Note: the PDK is modified. The flow below ran on IHP SG13G2 with a modified .lib file, in which the cells' delays, pin capacitances and power were randomly rescaled. The results are therefore not those of the original IHP SG13G2. The other PDK files (.lef, .gds, wire RC) are unchanged.

[src/rtl/iir_wb_sampler.sv]
// iir_wb_sampler
//   Wishbone master that drives the iir_wishbone filter peripheral from a
//   valid/ready sample stream. For every accepted sample it writes x to
//   ADDR_X, leaves the bus idle for SETTLE_CYCLES cycles, reads y from ADDR_Y
//   and presents y on the output stream.
// Ports
//   wb_clk_i, wb_rst_ni          clock (rising edge), async active-low reset
//   s_data_i/s_valid_i/s_ready_o input sample stream (signed x)
//   m_data_o/m_valid_o/m_ready_i output result stream (y)
//   wbm_*                        Wishbone master interface
//   err_o, clr_err_i             sticky transfer-timeout flag and its clear
//   done_cnt_o                   completed samples, wraps at 16 bits
module iir_wb_sampler #(
    parameter int unsigned                 DATA_WIDTH    = 32,
    parameter int unsigned                 ADDR_WIDTH    = 8,
    parameter logic [ADDR_WIDTH-1:0]       ADDR_X        = 'h3C,
    parameter logic [ADDR_WIDTH-1:0]       ADDR_Y        = 'h40,
    parameter int unsigned                 SETTLE_CYCLES = 2,
    parameter int unsigned                 TIMEOUT       = 255
) (
    input  logic                  wb_clk_i,
    input  logic                  wb_rst_ni,
    input  logic [DATA_WIDTH-1:0] s_data_i,
    input  logic                  s_valid_i,
    output logic                  s_ready_o,
    output logic [DATA_WIDTH-1:0] m_data_o,
    output logic                  m_valid_o,
    input  logic                  m_ready_i,
    output logic [ADDR_WIDTH-1:0] wbm_adr_o,
    output logic [DATA_WIDTH-1:0] wbm_dat_o,
    input  logic [DATA_WIDTH-1:0] wbm_dat_i,
    output logic                  wbm_we_o,
    output logic                  wbm_stb_o,
    output logic                  wbm_cyc_o,
    input  logic                  wbm_ack_i,
    output logic                  err_o,
    input  logic                  clr_err_i,
    output logic [15:0]           done_cnt_o
);

    typedef enum logic [2:0] {
        IDLE,
        WR,
        SETTLE,
        RD,
        OUT
    } state_t;

    localparam logic [15:0] TIMER_LAST  = 16'(TIMEOUT - 1);
    localparam logic [15:0] SETTLE_LAST = 16'((SETTLE_CYCLES > 0) ? SETTLE_CYCLES - 1 : 0);

    state_t      state;
    logic [15:0] timer;
    logic [15:0] settle_cnt;

    always_ff @(posedge wb_clk_i or negedge wb_rst_ni) begin
        if (!wb_rst_ni) begin
            state      <= IDLE;
            s_ready_o  <= 1'b1;
            m_data_o   <= '0;
            m_valid_o  <= 1'b0;
            wbm_adr_o  <= '0;
            wbm_dat_o  <= '0;
            wbm_we_o   <= 1'b0;
            wbm_stb_o  <= 1'b0;
            wbm_cyc_o  <= 1'b0;
            err_o      <= 1'b0;
            done_cnt_o <= '0;
            timer      <= '0;
            settle_cnt <= '0;
        end else begin
            // A timeout later in this block overrides the clear (set wins).
            if (clr_err_i) begin
                err_o <= 1'b0;
            end

            case (state)
                IDLE: begin
                    if (s_valid_i && s_ready_o) begin
                        wbm_dat_o <= s_data_i;
                        s_ready_o <= 1'b0;
                        timer     <= '0;
                        state     <= WR;
                    end
                end

                WR: begin
                    // First WR cycle launches the write; strobe rises one
                    // edge after the accept.
                    if (!wbm_stb_o) begin
                        wbm_cyc_o <= 1'b1;
                        wbm_stb_o <= 1'b1;
                        wbm_we_o  <= 1'b1;
                        wbm_adr_o <= ADDR_X;
                        timer     <= '0;
                    end else if (wbm_ack_i) begin
                        wbm_we_o <= 1'b0;
                        if (SETTLE_CYCLES == 0) begin
                            // No settle gap: chain the read straight onto
                            // the write so latency stays 5+SETTLE_CYCLES.
                            wbm_adr_o <= ADDR_Y;
                            timer     <= '0;
                            state     <= RD;
                        end else begin
                            wbm_cyc_o  <= 1'b0;
                            wbm_stb_o  <= 1'b0;
                            settle_cnt <= '0;
                            state      <= SETTLE;
                        end
                    end else if (timer == TIMER_LAST) begin
                        wbm_cyc_o <= 1'b0;
                        wbm_stb_o <= 1'b0;
                        wbm_we_o  <= 1'b0;
                        err_o     <= 1'b1;
                        s_ready_o <= 1'b1;
                        state     <= IDLE;
                    end else begin
                        timer <= timer + 16'd1;
                    end
                end

                SETTLE: begin
                    if (settle_cnt == SETTLE_LAST) begin
                        wbm_cyc_o <= 1'b1;
                        wbm_stb_o <= 1'b1;
                        wbm_we_o  <= 1'b0;
                        wbm_adr_o <= ADDR_Y;
                        timer     <= '0;
                        state     <= RD;
                    end else begin
                        settle_cnt <= settle_cnt + 16'd1;
                    end
                end

                RD: begin
                    if (wbm_ack_i) begin
                        wbm_cyc_o <= 1'b0;
                        wbm_stb_o <= 1'b0;
                        m_data_o  <= wbm_dat_i;
                        m_valid_o <= 1'b1;
                        state     <= OUT;
                    end else if (timer == TIMER_LAST) begin
                        wbm_cyc_o <= 1'b0;
                        wbm_stb_o <= 1'b0;
                        err_o     <= 1'b1;
                        s_ready_o <= 1'b1;
                        state     <= IDLE;
                    end else begin
                        timer <= timer + 16'd1;
                    end
                end

                OUT: begin
                    if (m_ready_i) begin
                        m_valid_o  <= 1'b0;
                        done_cnt_o <= done_cnt_o + 16'd1;
                        s_ready_o  <= 1'b1;
                        state      <= IDLE;
                    end
                end

                default: state <= IDLE;
            endcase
        end
    end

endmodule
[config.mk]
export PLATFORM = ihp-sg13g2
export DESIGN_NAME = iir_wb_sampler
export DESIGN_NICKNAME = d
export VERILOG_FILES = /design/src/rtl/iir_wb_sampler.sv
export SDC_FILE = /design/constraint.sdc
export NUM_CORES = 1
export LEC_CHECK = 0
export BUFFER_PORTS_ARGS = -buffer_cell sg13g2_buf_2
export CAP_MARGIN = 40
export CORE_ASPECT_RATIO = 0.6
export CORE_UTILIZATION = 48
export CTS_CLUSTER_SIZE = 7
export DETAILED_ROUTE_END_ITERATION = 16
export LIB_FILES = /design/modified/sg13g2_stdcell_typ_1p20V_25C.lib
export PLACE_DENSITY = 0.78
export SYNTH_ARGS = -nofsm -noshare
export SYNTH_HDL_FRONTEND = slang
export SYNTH_SLANG_ARGS = --single-unit
[constraint.sdc]
create_clock -name wb_clk_i -period 1.68 [get_ports wb_clk_i]
set_input_delay 0.084 -clock wb_clk_i [delete_from_list [all_inputs] [get_ports wb_clk_i]]
set_output_delay 0.084 -clock wb_clk_i [all_outputs]
set_load 0.01 [all_outputs]
[ihp-sg13g2_excerpts/config.mk]
# Some lines of ihp-sg13g2/config.mk
# A value set with ?= is a default, which the design's own settings replace.
export DONT_USE_CELLS += \
sg13g2_lgcp_1 \
sg13g2_sighold \
sg13g2_slgcp_1 \
sg13g2_dfrbp_2
export CORE_MARGIN ?= 17.5
export PLACE_DENSITY ?= 0.65
export MIN_ROUTING_LAYER    ?= Metal2
export MAX_ROUTING_LAYER    ?= Metal5
[ihp-sg13g2_excerpts/tech.lef]
# Some lines of ihp-sg13g2/lef/sg13g2_tech.lef
LAYER Metal2
  TYPE ROUTING ;
  DIRECTION VERTICAL ;
  PITCH 0.48 ;
  WIDTH 0.20 ;
END Metal2
LAYER Metal3
  TYPE ROUTING ;
  DIRECTION HORIZONTAL ;
  PITCH 0.42 ;
  WIDTH 0.20 ;
END Metal3
LAYER Metal4
  TYPE ROUTING ;
  DIRECTION VERTICAL ;
  PITCH 0.48 ;
  WIDTH 0.20 ;
END Metal4
LAYER Metal5
  TYPE ROUTING ;
  DIRECTION HORIZONTAL ;
  PITCH 0.42 ;
  WIDTH 0.20 ;
END Metal5
# Some lines of ihp-sg13g2/lef/sg13g2_stdcell.lef
SITE CoreSite
  CLASS CORE ;
  SIZE 0.48 BY 3.78 ;
END CoreSite
[ihp-sg13g2_excerpts/setRC.tcl]
# Some lines of ihp-sg13g2/setRC.tcl
# kohm/um and pF/um, for estimates until the routed wires are extracted.
set_layer_rc -layer Metal2 -resistance 2.53519E-03 -capacitance 1.69121E-04
set_layer_rc -layer Metal3 -resistance 1.54329E-03 -capacitance 1.82832E-04
set_layer_rc -layer Metal4 -resistance 6.31424E-04 -capacitance 1.66454E-04
set_layer_rc -layer Metal5 -resistance 6.84051E-04 -capacitance 8.57431E-05
set_wire_rc -signal -resistance 2.07259E-03 -capacitance 1.73072E-04
set_wire_rc -clock -resistance 2.48603E-03 -capacitance 1.44812E-04
[ihp-sg13g2_excerpts/modified/cells.lib]
/* modified .lib: these are not the original PDK's values */
/* Excerpt of the modified library that the flow read. Cells: for some kinds of gate, the type with
   the most total area after synthesis of run 1. It also covers part of the worst setup path after
   layout of run 1. Some of that path's arcs have their delay table, with only the index points near
   the path's slews and loads. The other tables are samples, cut to their first index points.
   Everything else is left out. */
/* /design/modified/sg13g2_stdcell_typ_1p20V_25C.lib (modified) */
library (sg13g2_stdcell_typ_1p20V_25C) {
  delay_model : table_lookup;
  capacitive_load_unit (1,pf);
  leakage_power_unit : "1pW";
  time_unit : "1ns";
  voltage_unit : "1V";
  nom_voltage : 1.2;
  power_lut_template (POWER_7x7ds1) {
    variable_1 : input_transition_time;
    variable_2 : total_output_net_capacitance;
  }
  lu_table_template (TIMING_DELAY_7x7ds1) {
    variable_1 : input_net_transition;
    variable_2 : total_output_net_capacitance;
  }
  power_lut_template (passive_POWER_7x1ds1) {
    variable_1 : input_transition_time;
  }
  cell (sg13g2_a21oi_1) {
    area : 9.072;
    cell_leakage_power : 96.1607;
    pin (Y) {
      direction : "output";
      function : "!((A1*A2)+B1)";
    }
    pin (A1) {
      direction : "input";
      capacitance : 0.00334545;
      rise_capacitance : 0.00331437;
      fall_capacitance : 0.00337653;
    }
    pin (A2) {
      direction : "input";
      capacitance : 0.00338493;
      rise_capacitance : 0.00343636;
      fall_capacitance : 0.00333351;
    }
    pin (B1) {
      direction : "input";
      capacitance : 0.0031949;
      rise_capacitance : 0.00327317;
      fall_capacitance : 0.00311665;
    }
  }
  cell (sg13g2_a21oi_2) {
    area : 14.5152;
    pin (Y) {
      direction : "output";
      function : "!((A1*A2)+B1)";
      timing () {
        related_pin : "A1";
        timing_sense : negative_unate;
        timing_type : combinational;
        cell_fall (TIMING_DELAY_7x7ds1) {
          index_1 ("0.0186, 0.0966, 0.174");
          index_2 ("0.001, 0.0468");
          values ( \
            "0.0703843, 0.260577", \
            "0.124262, 0.342537", \
            "0.157297, 0.414354" \
          );
        }
      }
    }
    pin (A1) {
      direction : "input";
      capacitance : 0.00645247;
      rise_capacitance : 0.0063915;
      fall_capacitance : 0.00651344;
    }
    pin (A2) {
      direction : "input";
      capacitance : 0.00674911;
      rise_capacitance : 0.00685021;
      fall_capacitance : 0.00664801;
    }
    pin (B1) {
      direction : "input";
      capacitance : 0.00626052;
      rise_capacitance : 0.00641763;
      fall_capacitance : 0.0061034;
    }
  }
  cell (sg13g2_and2_1) {
    area : 9.072;
    cell_leakage_power : 136.234;
    pin (X) {
      direction : "output";
      function : "(A*B)";
      timing () {
        related_pin : "A";
        timing_sense : positive_unate;
        timing_type : combinational;
        cell_rise (TIMING_DELAY_7x7ds1) {
          index_1 ("0.0966, 0.174, 0.3294, 0.6408");
          index_2 ("0.001, 0.0234");
          values ( \
            "0.152655, 0.26078", \
            "0.185397, 0.294802", \
            "0.231672, 0.345599", \
            "0.293376, 0.418559" \
          );
        }
      }
    }
    pin (A) {
      direction : "input";
      capacitance : 0.00330533;
      rise_capacitance : 0.00330768;
      fall_capacitance : 0.00330296;
    }
    pin (B) {
      direction : "input";
      capacitance : 0.00329696;
      rise_capacitance : 0.00336635;
      fall_capacitance : 0.00322756;
    }
  }
  cell (sg13g2_buf_8) {
    area : 23.5872;
    cell_leakage_power : 360.199;
    pin (X) {
      direction : "output";
      function : "A";
      timing () {
        related_pin : "A";
        timing_sense : positive_unate;
        timing_type : combinational;
        cell_rise (TIMING_DELAY_7x7ds1) {
          index_1 ("0.0966, 0.174, 0.3294");
          index_2 ("0.001, 0.1872");
          values ( \
            "0.164874, 0.295143", \
            "0.208166, 0.341891", \
            "0.270765, 0.412345" \
          );
        }
      }
    }
    pin (A) {
      direction : "input";
      capacitance : 0.00942236;
      rise_capacitance : 0.00957974;
      fall_capacitance : 0.00926499;
    }
  }
  cell (sg13g2_dfrbpq_1) {
    area : 48.9888;
    cell_leakage_power : 423.728;
    pin (Q) {
      direction : "output";
      function : "IQ";
    }
    pin (CLK) {
      direction : "input";
      capacitance : 0.00324053;
      rise_capacitance : 0.00347414;
      fall_capacitance : 0.00296797;
      internal_power () {
        rise_power (passive_POWER_7x1ds1) {
          index_1 ("0.0186, 0.0966");
          values ( \
            "0.00905838, 0.00874161" \
          );
        }
      }
    }
    pin (D) {
      direction : "input";
      capacitance : 0.00166096;
      rise_capacitance : 0.00164915;
      fall_capacitance : 0.00167277;
    }
    pin (RESET_B) {
      direction : "input";
      capacitance : 0.00595139;
      rise_capacitance : 0.00596301;
      fall_capacitance : 0.0059417;
    }
    ff (IQ,IQN) {
      clear : "RESET_B'";
      clocked_on : "CLK";
      next_state : "D";
    }
  }
  cell (sg13g2_dfrbpq_2) {
    area : 50.8032;
    pin (Q) {
      direction : "output";
      function : "IQ";
      timing () {
        related_pin : "CLK";
        timing_sense : non_unate;
        timing_type : rising_edge;
        cell_fall (TIMING_DELAY_7x7ds1) {
          index_1 ("0.0186, 0.0966, 0.174");
          index_2 ("0.001, 0.0468");
          values ( \
            "0.183476, 0.252086", \
            "0.22481, 0.293341", \
            "0.252657, 0.321182" \
          );
        }
      }
    }
    pin (CLK) {
      direction : "input";
      capacitance : 0.0032515;
      rise_capacitance : 0.00348551;
      fall_capacitance : 0.00297848;
    }
    pin (D) {
      direction : "input";
      capacitance : 0.00166524;
      rise_capacitance : 0.0016536;
      fall_capacitance : 0.00167689;
    }
    pin (RESET_B) {
      direction : "input";
      capacitance : 0.00600294;
      rise_capacitance : 0.00601506;
      fall_capacitance : 0.00599285;
    }
    ff (IQ,IQN) {
      clear : "RESET_B'";
      clocked_on : "CLK";
      next_state : "D";
    }
  }
  cell (sg13g2_inv_1) {
    area : 5.4432;
    cell_leakage_power : 31.5016;
    pin (Y) {
      direction : "output";
      function : "!(A)";
      timing () {
        related_pin : "A";
        timing_sense : negative_unate;
        timing_type : combinational;
        cell_rise (TIMING_DELAY_7x7ds1) {
          index_1 ("0.0186, 0.0966, 0.174");
          index_2 ("0.001, 0.0234");
          values ( \
            "0.0232381, 0.0959335", \
            "0.0450117, 0.143938", \
            "0.055889, 0.181964" \
          );
        }
      }
    }
    pin (A) {
      direction : "input";
      capacitance : 0.00387106;
      rise_capacitance : 0.00394092;
      fall_capacitance : 0.00380121;
    }
  }
  cell (sg13g2_mux2_1) {
    area : 18.144;
    cell_leakage_power : 253.729;
    pin (X) {
      direction : "output";
      function : "(!S*A0)+(S*A1)";
      timing () {
        related_pin : "A0";
        timing_sense : positive_unate;
        timing_type : combinational;
        cell_rise (TIMING_DELAY_7x7ds1) {
          index_1 ("0.0186, 0.0966, 0.174");
          index_2 ("0.001, 0.0234, 0.039");
          values ( \
            "0.080873, 0.153164, 0.198604", \
            "0.117227, 0.189858, 0.235397", \
            "0.141965, 0.215511, 0.261196" \
          );
        }
      }
      internal_power () {
        related_pin : "S";
        rise_power (POWER_7x7ds1) {
          index_1 ("0.0186, 0.0966, 0.174");
          index_2 ("0.001, 0.0234");
          values ( \
            "0.0108921, 0.0113488", \
            "0.0107825, 0.0112161", \
            "0.0107451, 0.0110937" \
          );
        }
      }
    }
    pin (A0) {
      direction : "input";
      capacitance : 0.00264152;
      rise_capacitance : 0.00268186;
      fall_capacitance : 0.00260118;
    }
    pin (A1) {
      direction : "input";
      capacitance : 0.00274038;
      rise_capacitance : 0.00278056;
      fall_capacitance : 0.0027002;
    }
    pin (S) {
      direction : "input";
      capacitance : 0.00479779;
      rise_capacitance : 0.00484176;
      fall_capacitance : 0.00475383;
    }
  }
  cell (sg13g2_nand3_1) {
    area : 9.072;
    cell_leakage_power : 48.8235;
    pin (Y) {
      direction : "output";
      function : "!(A*B*C)";
      timing () {
        related_pin : "A";
        timing_sense : negative_unate;
        timing_type : combinational;
        cell_rise (TIMING_DELAY_7x7ds1) {
          index_1 ("0.0186, 0.0966");
          index_2 ("0.001, 0.0234, 0.039");
          values ( \
            "0.0315109, 0.109946, 0.16313", \
            "0.0606319, 0.162813, 0.217706" \
          );
        }
      }
    }
    pin (A) {
      direction : "input";
      capacitance : 0.00406048;
      rise_capacitance : 0.00411119;
      fall_capacitance : 0.00400976;
    }
    pin (B) {
      direction : "input";
      capacitance : 0.00424338;
      rise_capacitance : 0.00439202;
      fall_capacitance : 0.00409474;
    }
    pin (C) {
      direction : "input";
      capacitance : 0.00420063;
      rise_capacitance : 0.00437135;
      fall_capacitance : 0.00402991;
    }
  }
  cell (sg13g2_nor2_1) {
    area : 7.2576;
    cell_leakage_power : 55.5587;
    pin (Y) {
      direction : "output";
      function : "!(A+B)";
    }
    pin (A) {
      direction : "input";
      capacitance : 0.00294946;
      rise_capacitance : 0.00292181;
      fall_capacitance : 0.0029771;
    }
    pin (B) {
      direction : "input";
      capacitance : 0.00283149;
      rise_capacitance : 0.00290299;
      fall_capacitance : 0.00275998;
    }
  }
  cell (sg13g2_nor4_2) {
    area : 21.7728;
    pin (Y) {
      direction : "output";
      function : "!(A+B+C+D)";
      timing () {
        related_pin : "A";
        timing_sense : negative_unate;
        timing_type : combinational;
        cell_rise (TIMING_DELAY_7x7ds1) {
          index_1 ("0.0186, 0.0966");
          index_2 ("0.001, 0.0468, 0.078");
          values ( \
            "0.200167, 0.695005, 1.02689", \
            "0.245988, 0.741816, 1.07489" \
          );
        }
      }
    }
    pin (A) {
      direction : "input";
      capacitance : 0.00558611;
      rise_capacitance : 0.00552158;
      fall_capacitance : 0.00565064;
    }
    pin (B) {
      direction : "input";
      capacitance : 0.00554565;
      rise_capacitance : 0.00552882;
      fall_capacitance : 0.00556246;
    }
    pin (C) {
      direction : "input";
      capacitance : 0.0055019;
      rise_capacitance : 0.00552915;
      fall_capacitance : 0.00547465;
    }
    pin (D) {
      direction : "input";
      capacitance : 0.00536795;
      rise_capacitance : 0.00554712;
      fall_capacitance : 0.00518878;
    }
  }
  cell (sg13g2_o21ai_1) {
    area : 9.072;
    cell_leakage_power : 86.1152;
    pin (Y) {
      direction : "output";
      function : "!((A1+A2)*B1)";
      timing () {
        related_pin : "A1";
        timing_sense : negative_unate;
        timing_type : combinational;
        cell_rise (TIMING_DELAY_7x7ds1) {
          index_1 ("0.0186, 0.0966, 0.174");
          index_2 ("0.001, 0.0234");
          values ( \
            "0.0862255, 0.288479", \
            "0.122999, 0.330281", \
            "0.14691, 0.366057" \
          );
        }
      }
      internal_power () {
        related_pin : "B1";
        rise_power (POWER_7x7ds1) {
          index_1 ("0.0186, 0.0966");
          index_2 ("0.001, 0.0234, 0.039");
          values ( \
            "0.00201958, 0.00263202, 0.00262293", \
            "0.00183669, 0.00235055, 0.00239703" \
          );
        }
      }
    }
    pin (A1) {
      direction : "input";
      capacitance : 0.00445045;
      rise_capacitance : 0.00457272;
      fall_capacitance : 0.00432817;
    }
    pin (A2) {
      direction : "input";
      capacitance : 0.00440959;
      rise_capacitance : 0.00465635;
      fall_capacitance : 0.00416283;
    }
    pin (B1) {
      direction : "input";
      capacitance : 0.00423671;
      rise_capacitance : 0.0043555;
      fall_capacitance : 0.00411792;
    }
  }
  cell (sg13g2_or2_1) {
    area : 9.072;
    cell_leakage_power : 98.8097;
    pin (X) {
      direction : "output";
      function : "(A+B)";
      timing () {
        related_pin : "A";
        timing_sense : positive_unate;
        timing_type : combinational;
        cell_rise (TIMING_DELAY_7x7ds1) {
          index_1 ("0.0186, 0.0966");
          index_2 ("0.001, 0.0234, 0.039");
          values ( \
            "0.0597487, 0.129681, 0.17572", \
            "0.0991422, 0.16963, 0.215725" \
          );
        }
      }
    }
    pin (A) {
      direction : "input";
      capacitance : 0.00227125;
      rise_capacitance : 0.00226256;
      fall_capacitance : 0.00227993;
    }
    pin (B) {
      direction : "input";
      capacitance : 0.00211335;
      rise_capacitance : 0.00216104;
      fall_capacitance : 0.00206565;
    }
  }
  cell (sg13g2_tielo) {
    area : 7.2576;
    cell_leakage_power : 35.2873;
    pin (L_LO) {
      direction : "output";
      function : "0";
    }
  }
  cell (sg13g2_xnor2_1) {
    area : 14.5152;
    cell_leakage_power : 134.389;
    pin (Y) {
      direction : "output";
      function : "!(A^B)";
      timing () {
        related_pin : "A";
        timing_sense : non_unate;
        timing_type : combinational;
        cell_rise (TIMING_DELAY_7x7ds1) {
          index_1 ("0.0186, 0.0966");
          index_2 ("0.001, 0.0234, 0.039");
          values ( \
            "0.0935613, 0.320634, 0.475317", \
            "0.140933, 0.375963, 0.531272" \
          );
        }
      }
    }
    pin (A) {
      direction : "input";
      capacitance : 0.0075332;
      rise_capacitance : 0.00757767;
      fall_capacitance : 0.00748872;
    }
    pin (B) {
      direction : "input";
      capacitance : 0.00681834;
      rise_capacitance : 0.00684688;
      fall_capacitance : 0.00678979;
    }
  }
}
# results with the modified .lib
## Word-level counts from Yosys, hierarchy flattened

Index checks and enable logic that the tools add are counted.

- Bits of input ports: 70
- Output and inout port bits: 94
- Latch bits: 0
- Bits in registers: 129
- Bits in writable memories: 0
- Memories: 0
- ROM bits: 0

- Reduce and logical (&&, ||, !) cells: 19
- $mul: 0
- Bitwise operators: 0
- Muxes and demuxes: 49
- Add/subtract/negate cells: 3
- Eq/ne operators: 16
- Shift-type cells: 0
- Divide/modulo/power cells: 0
- Magnitude comparators: 0

Operator list:

| cell | count |
|---|---|
| 16-bit 2-to-1 mux | 8 |
| 16-bit case mux with 4 select lines | 1 |
| 16-bit by 1-bit adder with 16-bit output (second input constant) | 3 |
| 16-bit case mux with 2 select lines | 1 |
| 1-bit 2-to-1 mux | 22 |
| 3-bit 2-to-1 mux | 7 |
| 16-bit by 1-bit equality test with 1-bit output (second input constant) | 1 |
| 16-bit by 8-bit equality test with 1-bit output (second input constant) | 1 |
| 8-bit 2-to-1 mux | 2 |
| 2-bit != test (second input constant) | 8 |
| 8-bit case mux with 2 select lines | 1 |
| 3-bit case mux with 5 select lines | 1 |
| 3-bit AND reduction | 5 |
| 4-bit AND reduction | 3 |
| 2-bit AND reduction | 4 |
| 4-bit nonzero test | 2 |
| 3-bit by 2-bit equality test with 1-bit output (second input constant) | 2 |
| 1-bit case mux with 2 select lines | 3 |
| 1-bit case mux with 3 select lines | 2 |
| 4-bit != test (second input constant) | 1 |
| 1-bit case mux with 4 select lines | 1 |
| 2-bit nonzero test | 2 |
| 3-bit by 1-bit equality test with 1-bit output (second input constant) | 1 |
| 3-bit equality test (second input constant) | 1 |
| 4 further kinds | 4 |

## Longest topological paths before layout

Gate-level depths: netlist of run 1.

- Depth in word-level cells: 5
- Depth in mapped cells: 8
- Depth with buffers taken out: 5

## Worst setup path before layout of run 1

Ideal clock, no wire load.

- Path type: reg2reg
- Start: register settle_cnt[4]
- End: register timer[14]
- Stages on the path, launching flop included: 7
- Period minus slack after synthesis: 1840 ps
- Path buffers: 1
- Arrival time: 1679 ps
- Required time: 1519 ps
- Setup slack: -160 ps
- Library setup time: 161 ps
- Path through: dfrbpq_1 > nor4_2 > and3_1 > a21oi_2 > buf_4 > nor4_2 > a21oi_1

- Word-level cells in the longest chain between the ends: 3

RTL lines:

| element | line | text |
|---|---|---|
| from (decl) | 54 | `logic [15:0] settle_cnt;` |
| from (signal assigned) | 131 | `settle_cnt <= settle_cnt + 16'd1;` |
| 16-bit by 1-bit equality test with 1-bit output | 123 | `if (settle_cnt == SETTLE_LAST) begin` |
| 2-bit != test (no line) | - |  |
| 3-bit AND reduction (no line) | - |  |
| to (signal assigned) | 118 | `timer <= timer + 16'd1;` |
| to (signal assigned) | 149 | `timer <= timer + 16'd1;` |
| to (decl) | 53 | `logic [15:0] timer;` |

No other way between the ends.
A chain may end at the register's enable or synchronous reset.

## Worst setup path after layout of run 1

- Start: register settle_cnt[12]
- End: register timer[0]

The elaborated chain is that of the path after synthesis.

## The excerpt's cells in the synthesized netlist of run 1

Cells by type:

| library cell | count | area (um^2) |
|---|---|---|
| dfrbpq_1 | 123 | 6025.6 |
| mux2_1 | 72 | 1306.4 |
| o21ai_1 | 27 | 244.9 |
| nor2_1 | 30 | 217.7 |
| nand3_1 | 23 | 208.7 |
| a21oi_1 | 19 | 172.4 |
| xnor2_1 | 11 | 159.7 |
| buf_8 | 6 | 141.5 |
| inv_1 | 23 | 125.2 |
| nor4_2 | 5 | 108.9 |
| and2_1 | 11 | 99.8 |
| or2_1 | 9 | 81.6 |
| a21oi_2 | 5 | 72.6 |
| tielo | 1 | 7.3 |
| other types (21) | 150 | 1581.8 |
| total | 515 | 10554.0 |

## Worst setup path after layout of run 1, arc by arc

Extracted parasitics: loads include the wires, and delays are computed at the effective capacitance, not at the whole load.

- Path type: reg2reg
- Launch clock arrival: 0.7453 ns

Arc by arc:

| library cell | arc | edge in and out | input wire delay (ns) | input transition (ns) | output load (pF) | arc delay (ns) | arrival at the output (ns) |
|---|---|---|---|---|---|---|---|
| dfrbpq_2 | CLK -> Q | rise -> fall | 0.0000 | 0.0456 | 0.0102 | 0.2115 | 0.9568 |
| nor4_2 | A -> Y | fall -> rise | 0.0001 | 0.0322 | 0.0152 | 0.3615 | 1.3184 |
| and2_1 | A -> X | rise -> rise | 0.0004 | 0.3276 | 0.0120 | 0.2868 | 1.6055 |
| a21oi_2 | A1 -> Y | rise -> fall | 0.0001 | 0.1033 | 0.0196 | 0.2174 | 1.8230 |
| nor2_2 | A -> Y | fall -> rise | 0.0001 | 0.1635 | 0.0251 | 0.2928 | 2.1159 |
| buf_8 | A -> X | rise -> rise | 0.0004 | 0.2308 | 0.0572 | 0.2716 | 2.3880 |
| a22oi_1 | A1 -> Y | rise -> fall | 0.0015 | 0.0848 | 0.0027 | 0.1545 | 2.5440 |

- Arrival time: 2.5440 ns
- Required time: 2.2728 ns
- Setup slack: -0.2712 ns

# results with the modified .lib
==> key figures, run 1 <==
Routing
  – DR top layer: Metal5
  – Via total after detailed routing: 5403
  – Routed wl Metal4: 782 um
  – Final ANT Viol Nets: 0
  – Post-DR vias/cell: 5.83
  – WL final: 26500 um
  – Iteration-0 DRC Markers: 281
  – DRC Markers: 0
  – Routed len/inst: 28.5 um
  – Wire length on Metal2: 13800 um
  – Initial DRT Pass Iterations: 4
  – Metal3 routed WL: 11800 um

Yosys
  – Yosys warnings: 1
  – Yosys reg bits: 123
  – Mapped cell area: 10600 um2
  – Post-Synthesis Cells: 515
  – Yosys cell types: 35
  – Register area share after synthesis: 57.1%
  – Syn Area/Cell: 20.5 um2

STA
  – Fin crit period: 1.95 ns
  – Final worst setup slack: -0.271 ns
  – Slew HR: 82.0%
  – RSZ-0062 raised after global routing: yes
  – Fmax achieved: 513 MHz
  – Max-slew violations: 0
  – Hold Violations, Final: 0
  – Final setup viols: 92
  – Tightest Pin Transition: 0.452 ns
  – Worst clock skew: 0.00871 ns
  – Period utilization: 116%
  – Max-fanout violation count: 1

Floorplanning
  – Die Ht: 150 um
  – Core area: 21700 um2
  – Die area: 33900 um2
  – # IOs: 164
  – N_taps: 0
  – Initial Util: 48.7%
  – Site Rows: 30
  – Die W: 226 um

Power
  – Pleak: 0.331 uW
  – Int Pwr: 10600 uW
  – Comb power frac: 31.9%
  – Overall power: 14200 uW
  – Switching power: 3560 uW
  – Pwr/cell area: 876 nW/um2
  – Clock share of power: 33.9%
  – Net Sw Frac: 25.1%
  – Worst vdd ir: 0.0139 V
  – Sequential share of power: 34.2%

Clock tree
  – CTS buffer count: 49
  – CTS Buffer Depth: 3
  – H-tree Lvls: 5
  – Clk pin slew, worst setup/hold paths: 0.05 ns
  – Clock root buffer: buf_8
  – CTS tree: built
  – Clock sink count: 123
  – Worst-Skew Late Latency: 0.75 ns

Global route
  – Vias in the first global route: 5630
  – Overall Global Routing Usage: 10.1%
  – Initial antenna violation count: 0
  – GRT overflow: 0
  – First-pass GRT wire length: 39200 um
  – Largest net degree at the start of global routing: 17

Placement
  – Placement-stage cell area: 12800 um2
  – Port bufs: 160
  – Pre-CTS setup slack: -0.281 ns
  – Post-DP HPWL: 18300 um
  – RD Place Congestion: 0.556

Final layout
  – Share of layout cells above drive strength 1: 34.4%
  – Ant diodes: 0
  – Area grow syn2layout: 53.5%
  – Fin area: 16200 um2
  – Fill count: 796
  – Layout Utilization: 74.8%
  – Layout Nets: 993

Setup path
  – Crit start category: flip-flop
  – CP peak stage delay: 0.36 ns
  – CP Class: flip-flop to flip-flop
  – Worst Path Max Fanout: 7
  – Slowest-stage cell, CP: nor4_2
  – Crit end category: flip-flop
  – Worst-path cell chain: nor4_2 -> and2_1 -> a21oi_2 -> nor2_2 -> buf_8 -> a22oi_1
  – WP data arrival: 2.54 ns
  – Required @ worst endpoint: 2.27 ns
  – CP Buf/Inv Count: 1
  – Cell family with the largest share of critical-path delay: simple AND/OR/NAND/NOR gates
  – Worst R2R Setup Slack: -0.27 ns

Flow run
  – Max Cap Viol: 0

Hold path
  – Worst hold path type: primary input to flip-flop

Outcome
  – Failing checks: fanout limit, setup timing
  – Outcome: finished, violations left
[cell families after synthesis]
logic type             after synthesis  share of synthesized area (%)
flip-flops                         123                           57.1
multiplexers                        72                           12.4
XOR/XNOR                            17                           2.34
AO/OA/AOI/OAI                       63                           5.91
other                                1                         0.0688
buffers and inverters               57                           4.99
AND/OR/NAND/NOR                    182                           17.2
[layout by cell type (no fill, tap or decap), drive strengths merged, types with 6 or more instances in the layout]
master         n
nand3         23
nor3           8
nand2b        15
mux2          72
a21oi         24
xnor2         11
inv           28
and2          11
nand2         18
nor2          35
nor2b         20
o21ai         27
a22oi         10
xor2           6
dlygate4sd3   68
and3           6
nand4         14
or2            9
nor4           9
dfrbpq       123
buf          371
[worst register-to-register path, stage delays in order, from the launching register on]
cell	delay, ns
dfrbpq_2	0.21
nor4_2	0.36
and2_1	0.29
a21oi_2	0.22
nor2_2	0.29
buf_8	0.27
a22oi_1	0.16
[repair_timing]
item / 4_1_cts / 5_1_grt
setup buffers: 14 / 9
setup endpoints to repair: 103 / 115
gates resized for setup: 42 / 39
hold endpoints to repair: 72 / 0
hold buffers: 68 / 0
pin swaps: 27 / 28
[through the flow]
step / setup TNS (ns) / std cells / hold WS, ns
after floorplan: -1.52 / 517 / 0.191
after global placement: -9.99 / 781 / 0.331
after detailed placement: -14.66 / 781 / 0.333
after CTS: -8.17 / 918 / 0.0129
after global routing: -21.33 / 927 / 0.0630
final: -10.24 / 927 / 0.0452
[Yosys cell counts]
cell type | instances | area (um2)
a22oi_1 | 10 | 108
nor3_2 | 5 | 81.6
nor4_1 | 4 | 43.5
xnor2_1 | 11 | 160
buf_4 | 5 | 72.6
nand3_1 | 23 | 209
mux2_1 | 72 | 1310
or3_1 | 2 | 25.4
and4_1 | 5 | 72.6
nand4_1 | 14 | 152
nand2b_1 | 13 | 118
buf_8 | 6 | 142
tielo | 1 | 7.26
dfrbpq_1 | 123 | 6030
o21ai_1 | 27 | 245
buf_1 | 12 | 87.1
and2_1 | 11 | 99.8
or2_1 | 9 | 81.6
nand2_1 | 18 | 131
or4_1 | 3 | 43.5
nor2b_2 | 4 | 50.8
a21oi_2 | 5 | 72.6
buf_2 | 11 | 99.8
nor3_1 | 3 | 27.2
a21oi_1 | 19 | 172
nor4_2 | 5 | 109
nor2_1 | 30 | 218
nor2b_1 | 16 | 145
nand3b_1 | 4 | 50.8
xor2_1 | 6 | 87.1
and3_1 | 6 | 76.2
inv_1 | 23 | 125
nor2_2 | 5 | 54.4
nand2b_2 | 2 | 29.0
a21o_1 | 2 | 25.4
[state kept, by name (all words and copies together) (netlist names)]
| register | flops |
|---|---|
| wbm_stb_o | 1 |
| done_cnt_o | 16 |
| m_data_o | 32 |
| timer | 16 |
| s_ready_o | 1 |
| wbm_adr_o | 2 |
| wbm_cyc_o | 1 |
| settle_cnt | 16 |
| err_o | 1 |
| wbm_dat_o | 32 |
| state | 3 |
| wbm_we_o | 1 |
| m_valid_o | 1 |
[layer usage]
layer,track usage [%],vias up
Metal1,-,2707
Metal2,24.9,2557
Metal3,16.4,133
Metal4,0.188,6
Metal5,0,-
[path summary, 6_finish.rpt]
kind	from	to	depth (start not counted)
min in group asynchronous	wb_rst_ni	m_data_o[13]$_DFFE_PN0P_	3
worst min-delay path	wbm_ack_i	state[1]$_DFFE_PN0P_	5
worst min register to register	wbm_dat_o[24]$_DFFE_PN0P_	wbm_dat_o[24]$_DFFE_PN0P_	1
worst max-delay path	settle_cnt[12]$_DFFE_PN0P_	timer[0]$_DFFE_PN0P_	6
worst max register to register	settle_cnt[12]$_DFFE_PN0P_	timer[0]$_DFFE_PN0P_	6
max in group asynchronous	wb_rst_ni	wbm_dat_o[26]$_DFFE_PN0P_	4
[cell type report]
type	count	area [um2]	area share (%)
clock inverters	5	27.2	0.168
multi-input cells	334	4130	25.5
tie cells	3	21.8	0.134
repair buffers	389	4350	26.8
flip-flops and latches	123	6040	37.3
clock buffers	50	1510	9.33
inverters	23	125	0.773
[power by group through the flow]
stage          clock, uW  combinational, uW  sequential, uW
2_1_floorplan          0               2150            4960
3_3_place_gp           0               3660            4810
3_5_place_dp           0               3740            4850
4_1_cts             4850               4150            4830
5_1_grt             5010               4810            4950
6_report            4810               4530            4860
(Power assumes the default switching activity.)
==> run 2, diff against run 1 <==
--- a/config.mk
+++ b/config.mk
@@ -16,3 +16,4 @@
 export SYNTH_ARGS = -nofsm -noshare
 export SYNTH_HDL_FRONTEND = slang
 export SYNTH_SLANG_ARGS = --single-unit
+export TNS_END_PERCENT = 20
# results with the modified .lib
==> run 2 against run 1 <==
- the run still ends with fanout limit, setup timing unresolved
- non-clock buffer count is 16 lower
- global-route usage is 0.99 points higher
- worst setup slack worse by 0.18 ns
- critical path depth stayed put
==> key figures, run 2 (synthesis results as in run 1) <==
Final layout
  – Commonest non-fill, non-tap cell in the layout: buf_2
  – Layout Nets: 977 (-1.6%)
  – Area grow syn2layout: 49.5%
  – Top flop regs: m_data_o x32, wbm_dat_o x32
  – Ant diodes: 0 (unchanged)
  – Most frequent cells in the layout: buf_2, dfrbpq_1, buf_1
  – Finished Layout Cells: 910 (-1.8%)
  – Fin area: 15800 um2 (-2.6%)
  – Layout Utilization: 72.8% (-2.0 points)
  – Share of layout cells above drive strength 1: 33.0% (-1.4 points)

Global route
  – GRT overflow: 0 (unchanged)
  – First-pass GRT wire length: 42800 um (+9.1%)
  – Initial antenna violation count: 0 (unchanged)
  – Vias in the first global route: 5723 (+1.7%)
  – Overall Global Routing Usage: 11.1% (+0.99 points)
  – Largest net degree at the start of global routing: 17 (unchanged)

Routing
  – WL final: 29100 um (+10%)
  – Post-DR vias/cell: 6.18 (+6.0%)
  – Via total after detailed routing: 5624 (+4.1%)
  – Initial DRT Pass Iterations: 4 (unchanged)
  – Routed len/inst: 32.0 um (+12%)
  – DRC Markers: 0 (unchanged)
  – Final ANT Viol Nets: 0 (unchanged)
  – Iteration-0 DRC Markers: 403 (+43%)

Floorplanning
  – N_taps: 0 (unchanged)
  – Die Ht: 150 um (unchanged)
  – Core area: 21700 um2 (unchanged)
  – Initial Util: 48.7% (unchanged)
  – # IOs: 164 (unchanged)
  – Die area: 33900 um2 (unchanged)
  – Die W: 226 um (unchanged)
  – Site Rows: 30 (unchanged)

Clock tree
  – CTS tree: built
  – Clk pin slew, worst setup/hold paths: 0.05 ns (about the same)
  – CTS buffer count: 49 (unchanged)
  – Clock root buffer: buf_8
  – H-tree Lvls: 5 (unchanged)
  – Worst-Skew Late Latency: 0.75 ns (about the same)
  – CTS Buffer Depth: 3 (unchanged)
  – Clock sink count: 123 (unchanged)

Setup path
  – WP data arrival: 2.72 ns (+0.18 ns)
  – R2r startpoint: settle_cnt[11]$_DFFE_PN0P_
  – Slowest-stage cell, CP: nor4_2
  – CP Buf/Inv Count: 1 (unchanged)
  – CP Class: flip-flop to flip-flop
  – Crit start category: flip-flop
  – Cell family with the largest share of critical-path delay: simple AND/OR/NAND/NOR gates
  – Crit end category: flip-flop
  – Register-to-Register Path Depth: 6 (unchanged)
  – Worst Path Max Fanout: 8 (+1)
  – CP peak stage delay: 0.44 ns (+0.08 ns)
  – Worst-path cell chain: nor4_2 -> and2_2 -> a21oi_2 -> nor2_2 -> buf_8 -> a22oi_1
  – Worst R2R Setup Slack: -0.45 ns (-0.18 ns)
  – Worst r2r dst: timer[6]$_DFFE_PN0P_
  – Required @ worst endpoint: 2.27 ns (about the same)

Placement
  – RD Place Congestion: 0.573 (+3.0%)
  – Placement-stage cell area: 12900 um2 (+0.79%)
  – Dpl cells: 785 (+0.51%)
  – Post-DP HPWL: 18300 um (-0.23%)
  – Port bufs: 160 (unchanged)

STA
  – RSZ-0062 raised after global routing: yes
  – Slew HR: 79.8% (-2.1 points)
  – Period utilization: 127% (+11 points)
  – Tightest Pin Transition: 0.506 ns (+0.0539 ns)
  – Fmax achieved: 469 MHz (-8.6%)
  – Max-slew violations: 0 (unchanged)
  – Setup_tns: -12.78 ns (-2.55 ns)
  – Final setup viols: 52 (-43%)
  – Worst clock skew: 0.0114 ns (+0.00273 ns)
  – Hold Violations, Final: 0 (unchanged)
  – Final worst setup slack: -0.454 ns (-0.183 ns)
  – Fin crit period: 2.13 ns (+0.183 ns)
  – Hold Slack: 0.0844 ns (+0.0393 ns)
  – Max-fanout violation count: 1 (unchanged)

Outcome
  – Outcome: finished, violations left
  – Failing checks: fanout limit, setup timing

Hold path
  – Worst hold path type: primary input to flip-flop
  – Hold Crit Endpoint: state[2]$_DFFE_PN0P_
  – WHS Path Cells: 4 (-1)
  – Hold_sp: wbm_ack_i

Flow run
  – Max Cap Viol: 0 (unchanged)

Power
  – Pleak: 0.350 uW (+5.5%)
  – Worst vdd ir: 0.0314 V (+130%)
  – Pwr/cell area: 899 nW/um2 (+2.6%)
## run 2: changes by cell type in the layout (fill, tap and decap cells not counted), moves of 4 or more
cell    before  now
buf_1      114  104
buf_16      22   18
buf_4        1    6
buf_8       54   47
## run 2: layer usage
| layer | vias up | wire length (um) | track usage [%] |
|---|---|---|---|
| Metal5 | - | 25 | 0 |
| Metal4 | 2 | 2210 | 1.35 |
| Metal3 | 283 | 11400 | 16.1 |
| Metal2 | 2662 | 15500 | 28.7 |
| Metal1 | 2677 | - | - |
## run 2: worst max-delay path by stage
stage                                     startpoint                    endpoint  slack (ns)  cells after the start
after global routing      settle_cnt[11]$_DFFE_PN0P_        timer[6]$_DFFE_PN0P_       -0.53                      6
after global placement     settle_cnt[2]$_DFFE_PN0P_  settle_cnt[10]$_DFFE_PN0P_       -0.26                      7
after floorplan            settle_cnt[4]$_DFFE_PN0P_       timer[14]$_DFFE_PN0P_       -0.16                      6
after CTS                 settle_cnt[14]$_DFFE_PN0P_       timer[11]$_DFFE_PN0P_       -0.29                      6
after detailed placement   settle_cnt[2]$_DFFE_PN0P_   settle_cnt[0]$_DFFE_PN0P_       -0.34                      5
final                     settle_cnt[11]$_DFFE_PN0P_        timer[6]$_DFFE_PN0P_       -0.45                      6
## run 2: layout make-up
cell class	instances	area, um2
Sequential cell	123	6040
Fill cell	766	5890
Multi-Input combinational cell	334	4070
Timing Repair Buffer	373	3990
Clock buffer	49	1500
Inverter	23	125
Clock inverter	5	27.2
Tie cell	3	21.8
## run 2: repair_timing
action,4_1_cts,5_1_grt
hold buffers,67,0
gates resized for setup,20,16
hold endpoints to repair,74,0
setup endpoints to repair,98,90
setup buffers,3,1
pin swaps,22,7
## run 2: worst reg2reg max path, stage by stage, from the launching register on
cell      delay (ns)
dfrbpq_2        0.21
nor4_2          0.44
and2_2          0.35
a21oi_2         0.21
nor2_2          0.32
buf_8           0.28
a22oi_1         0.17
## run 2: through the flow
| step | worst slack [ns] | power (uW) |
|---|---|---|
| after floorplan | -0.160 | 7030 |
| after global placement | -0.263 | 8590 |
| after detailed placement | -0.341 | 8720 |
| after CTS | -0.294 | 13800 |
| after global routing | -0.533 | 14700 |
| final | -0.454 | 14200 |
## run 2: power breakdown
group          internal [uW]  switching, uW
Sequential              4400            498
Combinational           2480           1930
Clock                   3590           1280
==> run 3, diff against run 2 <==
--- a/config.mk
+++ b/config.mk
@@ -8,11 +8,11 @@
 export BUFFER_PORTS_ARGS = -buffer_cell sg13g2_buf_2
 export CAP_MARGIN = 40
 export CORE_ASPECT_RATIO = 0.6
-export CORE_UTILIZATION = 48
+export CORE_UTILIZATION = 54
 export CTS_CLUSTER_SIZE = 7
 export DETAILED_ROUTE_END_ITERATION = 16
 export LIB_FILES = /design/modified/sg13g2_stdcell_typ_1p20V_25C.lib
-export PLACE_DENSITY = 0.78
+export PLACE_DENSITY = 0.83
 export SYNTH_ARGS = -nofsm -noshare
 export SYNTH_HDL_FRONTEND = slang
 export SYNTH_SLANG_ARGS = --single-unit
==> constraint.sdc (replaced) <==
create_clock -name wb_clk_i -period 2 [get_ports wb_clk_i]
set_input_delay 0.1 -clock wb_clk_i [delete_from_list [all_inputs] [get_ports wb_clk_i]]
set_output_delay 0.1 -clock wb_clk_i [all_outputs]
set_load 0.01 [all_outputs]
# results with the modified .lib
==> run 3 against run 2 <==
- the flow still finishes with violations (fanout limit, setup timing)
- sequential cell count stayed put
- count of clock-buffer cells in the layout did not move
- sequential power decreased by 13%
- maximum frequency shrank 9.9%
- clock power fell by 12%
- clock skew rose by 0.0051 ns
- design area decreased by 3.6%
- cell count shrank 4.9%
- critical path type unchanged
- largest cell class unchanged
- highest routed layer unchanged
==> key figures, run 3 (synthesis results as in run 1) <==
Outcome
  – Outcome: finished, violations left
  – Failing checks: fanout limit, setup timing

Routing
  – Initial DRT Pass Iterations: 5 (+1)
  – Routed len/inst: 48.8 um (+52%)
  – Post-DR vias/cell: 7.89 (+28%)
  – Iteration-0 DRC Markers: 1071 (+170%)
  – WL final: 42200 um (+45%)
  – DRC Markers: 0 (unchanged)
  – Via total after detailed routing: 6829 (+21%)
  – Final ANT Viol Nets: 0 (unchanged)

STA
  – Worst clock skew: 0.0165 ns (+0.00506 ns)
  – Setup_tns: -9.09 ns (+3.69 ns)
  – Max-fanout violation count: 1 (unchanged)
  – Fmax achieved: 422 MHz (-9.9%)
  – Slew HR: 74.8% (-5.1 points)
  – Max-slew violations: 0 (unchanged)
  – Tightest Pin Transition: 0.633 ns (+0.127 ns)
  – Hold Violations, Final: 0 (unchanged)
  – Fin crit period: 2.37 ns (+0.236 ns)
  – Final setup viols: 63 (+21%)
  – Final worst setup slack: -0.370 ns (+0.0843 ns)
  – RSZ-0062 raised after global routing: yes
  – Period utilization: 118% (-8.5 points)

Final layout
  – Area of the multi-input gates: 4080 um2 (+0.13%)
  – Top flop regs: m_data_o x32, wbm_dat_o x32
  – Area grow syn2layout: 44.1%
  – Ant diodes: 0 (unchanged)
  – Fill count: 511 (-33%)
  – Register Area: 6030 um2 (about the same)
  – Most frequent cells in the layout: buf_2, dfrbpq_1, buf_1
  – Commonest non-fill, non-tap cell in the layout: buf_2
  – Share of layout cells above drive strength 1: 32.8% (-0.13 points)
  – Layout Nets: 932 (-4.6%)

Clock tree
  – H-tree Lvls: 5 (unchanged)
  – Worst-Skew Late Latency: 0.77 ns (+0.02 ns)
  – Clk pin slew, worst setup/hold paths: 0.06 ns (about the same)
  – CTS Buffer Depth: 3 (unchanged)
  – Clock sink count: 123 (unchanged)
  – CTS tree: built
  – Clock root buffer: buf_8
  – CTS buffer count: 49 (unchanged)

Floorplanning
  – # IOs: 164 (unchanged)
  – Initial Util: 55.4% (+6.7 points)
  – Core area: 19100 um2 (-12%)
  – Die area: 30900 um2 (-9.0%)
  – N_taps: 0 (unchanged)
  – Die Ht: 143 um (-4.4%)
  – Site Rows: 28 (-6.7%)
  – Die W: 215 um (-4.8%)

Power
  – Pwr/cell area: 812 nW/um2 (-9.7%)
  – Worst vdd ir: 0.0150 V (-52%)
  – Overall power: 12300 uW (-13%)
  – Pleak: 0.276 uW (-21%)

Setup path
  – CP Class: flip-flop to flip-flop
  – Required @ worst endpoint: 2.58 ns (+0.31 ns)
  – R2r startpoint: settle_cnt[13]$_DFFE_PN0P_
  – Crit end category: flip-flop
  – WP data arrival: 2.95 ns (+0.23 ns)
  – Worst Path Max Fanout: 5 (-3)
  – Crit start category: flip-flop
  – Crit path from: settle_cnt[13]$_DFFE_PN0P_

Global route
  – First-pass GRT wire length: 51800 um (+21%)
  – Vias in the first global route: 6107 (+6.7%)
  – Largest net degree at the start of global routing: 17 (unchanged)
  – Overall Global Routing Usage: 15.5% (+4.4 points)
  – GRT overflow: 0 (unchanged)
  – Initial antenna violation count: 0 (unchanged)

Placement
  – Port bufs: 160 (unchanged)
  – Pre-CTS setup slack: -0.0217 ns (+0.319 ns)
  – RD Place Congestion: 0.481 (-16%)
  – Post-DP HPWL: 17800 um (-2.4%)

Flow run
  – Max Cap Viol: 0 (unchanged)

Hold path
  – Worst hold path type: primary input to flip-flop
  – Hold_sp: s_valid_i
run 3: where the power goes:
part	switching, uW	internal, uW
Sequential	578	3700
Clock	1260	3020
Combinational	1890	1890
run 3: area by class of cell:
| cell class | count | share of cell area (%) |
|---|---|---|
| timing repair buffer | 328 | 22.5 |
| clock inverter | 5 | 0.179 |
| clock buffer | 49 | 9.89 |
| inverter | 23 | 0.823 |
| multi-input combinational | 334 | 26.8 |
| tie | 3 | 0.143 |
| sequential | 123 | 39.7 |
run 3: stage by stage:
| stage | util, % | instance area (um2) | hold slack (ns) | instances |
|---|---|---|---|---|
| final | 79.8 | 15200 | 0.154 | 865 |
| after CTS | 78.5 | 15000 | 0.0566 | 852 |
| after floorplan | - | 10600 | 0.207 | 517 |
| after detailed placement | 64.4 | 12300 | 0.337 | 728 |
| after global routing | 79.8 | 15200 | 0.140 | 865 |
| after global placement | 64.4 | 12300 | 0.336 | 728 |
run 3: critical path, stage by stage, from the launching register on:
cell	delay [ns]
dfrbpq_1	0.27
nor4_2	0.42
and2_1	0.34
a21oi_2	0.27
buf_2	0.31
nor4_2	0.31
a21oi_1	0.28
run 3: final timing paths:
kind | to | slack (ns) | depth (start not counted)
max in group asynchronous | wbm_dat_o[4]$_DFFE_PN0P_ | 0.44 | 4
min in group asynchronous | m_data_o[13]$_DFFE_PN0P_ | 0.67 | 3
setup / recovery | timer[14]$_DFFE_PN0P_ | -0.37 | 6
setup reg to reg | timer[14]$_DFFE_PN0P_ | -0.37 | 6
hold / removal | wbm_dat_o[2]$_DFFE_PN0P_ | 0.15 | 4
hold reg to reg | m_data_o[19]$_DFFE_PN0P_ | 0.35 | 1
run 3: timing repair:
item,in CTS,in global routing
hold buffers,68,0
setup buffers,2,13
endpoints found under the setup margin,19,96
pin swaps,2,19
endpoints found under the hold margin,74,0
gates resized for setup,9,37
run 3: routing by layer:
metal / wire length (um) / part of all wire [%] / up-vias / track usage (%)
Metal3: 15200 / 36 / 903 / 20.8
Metal4: 8270 / 20 / 79 / 4.20
Metal1: - / - / 2578 / -
Metal2: 18000 / 43 / 3269 / 39.5
Metal5: 673 / 1.6 / - / 0
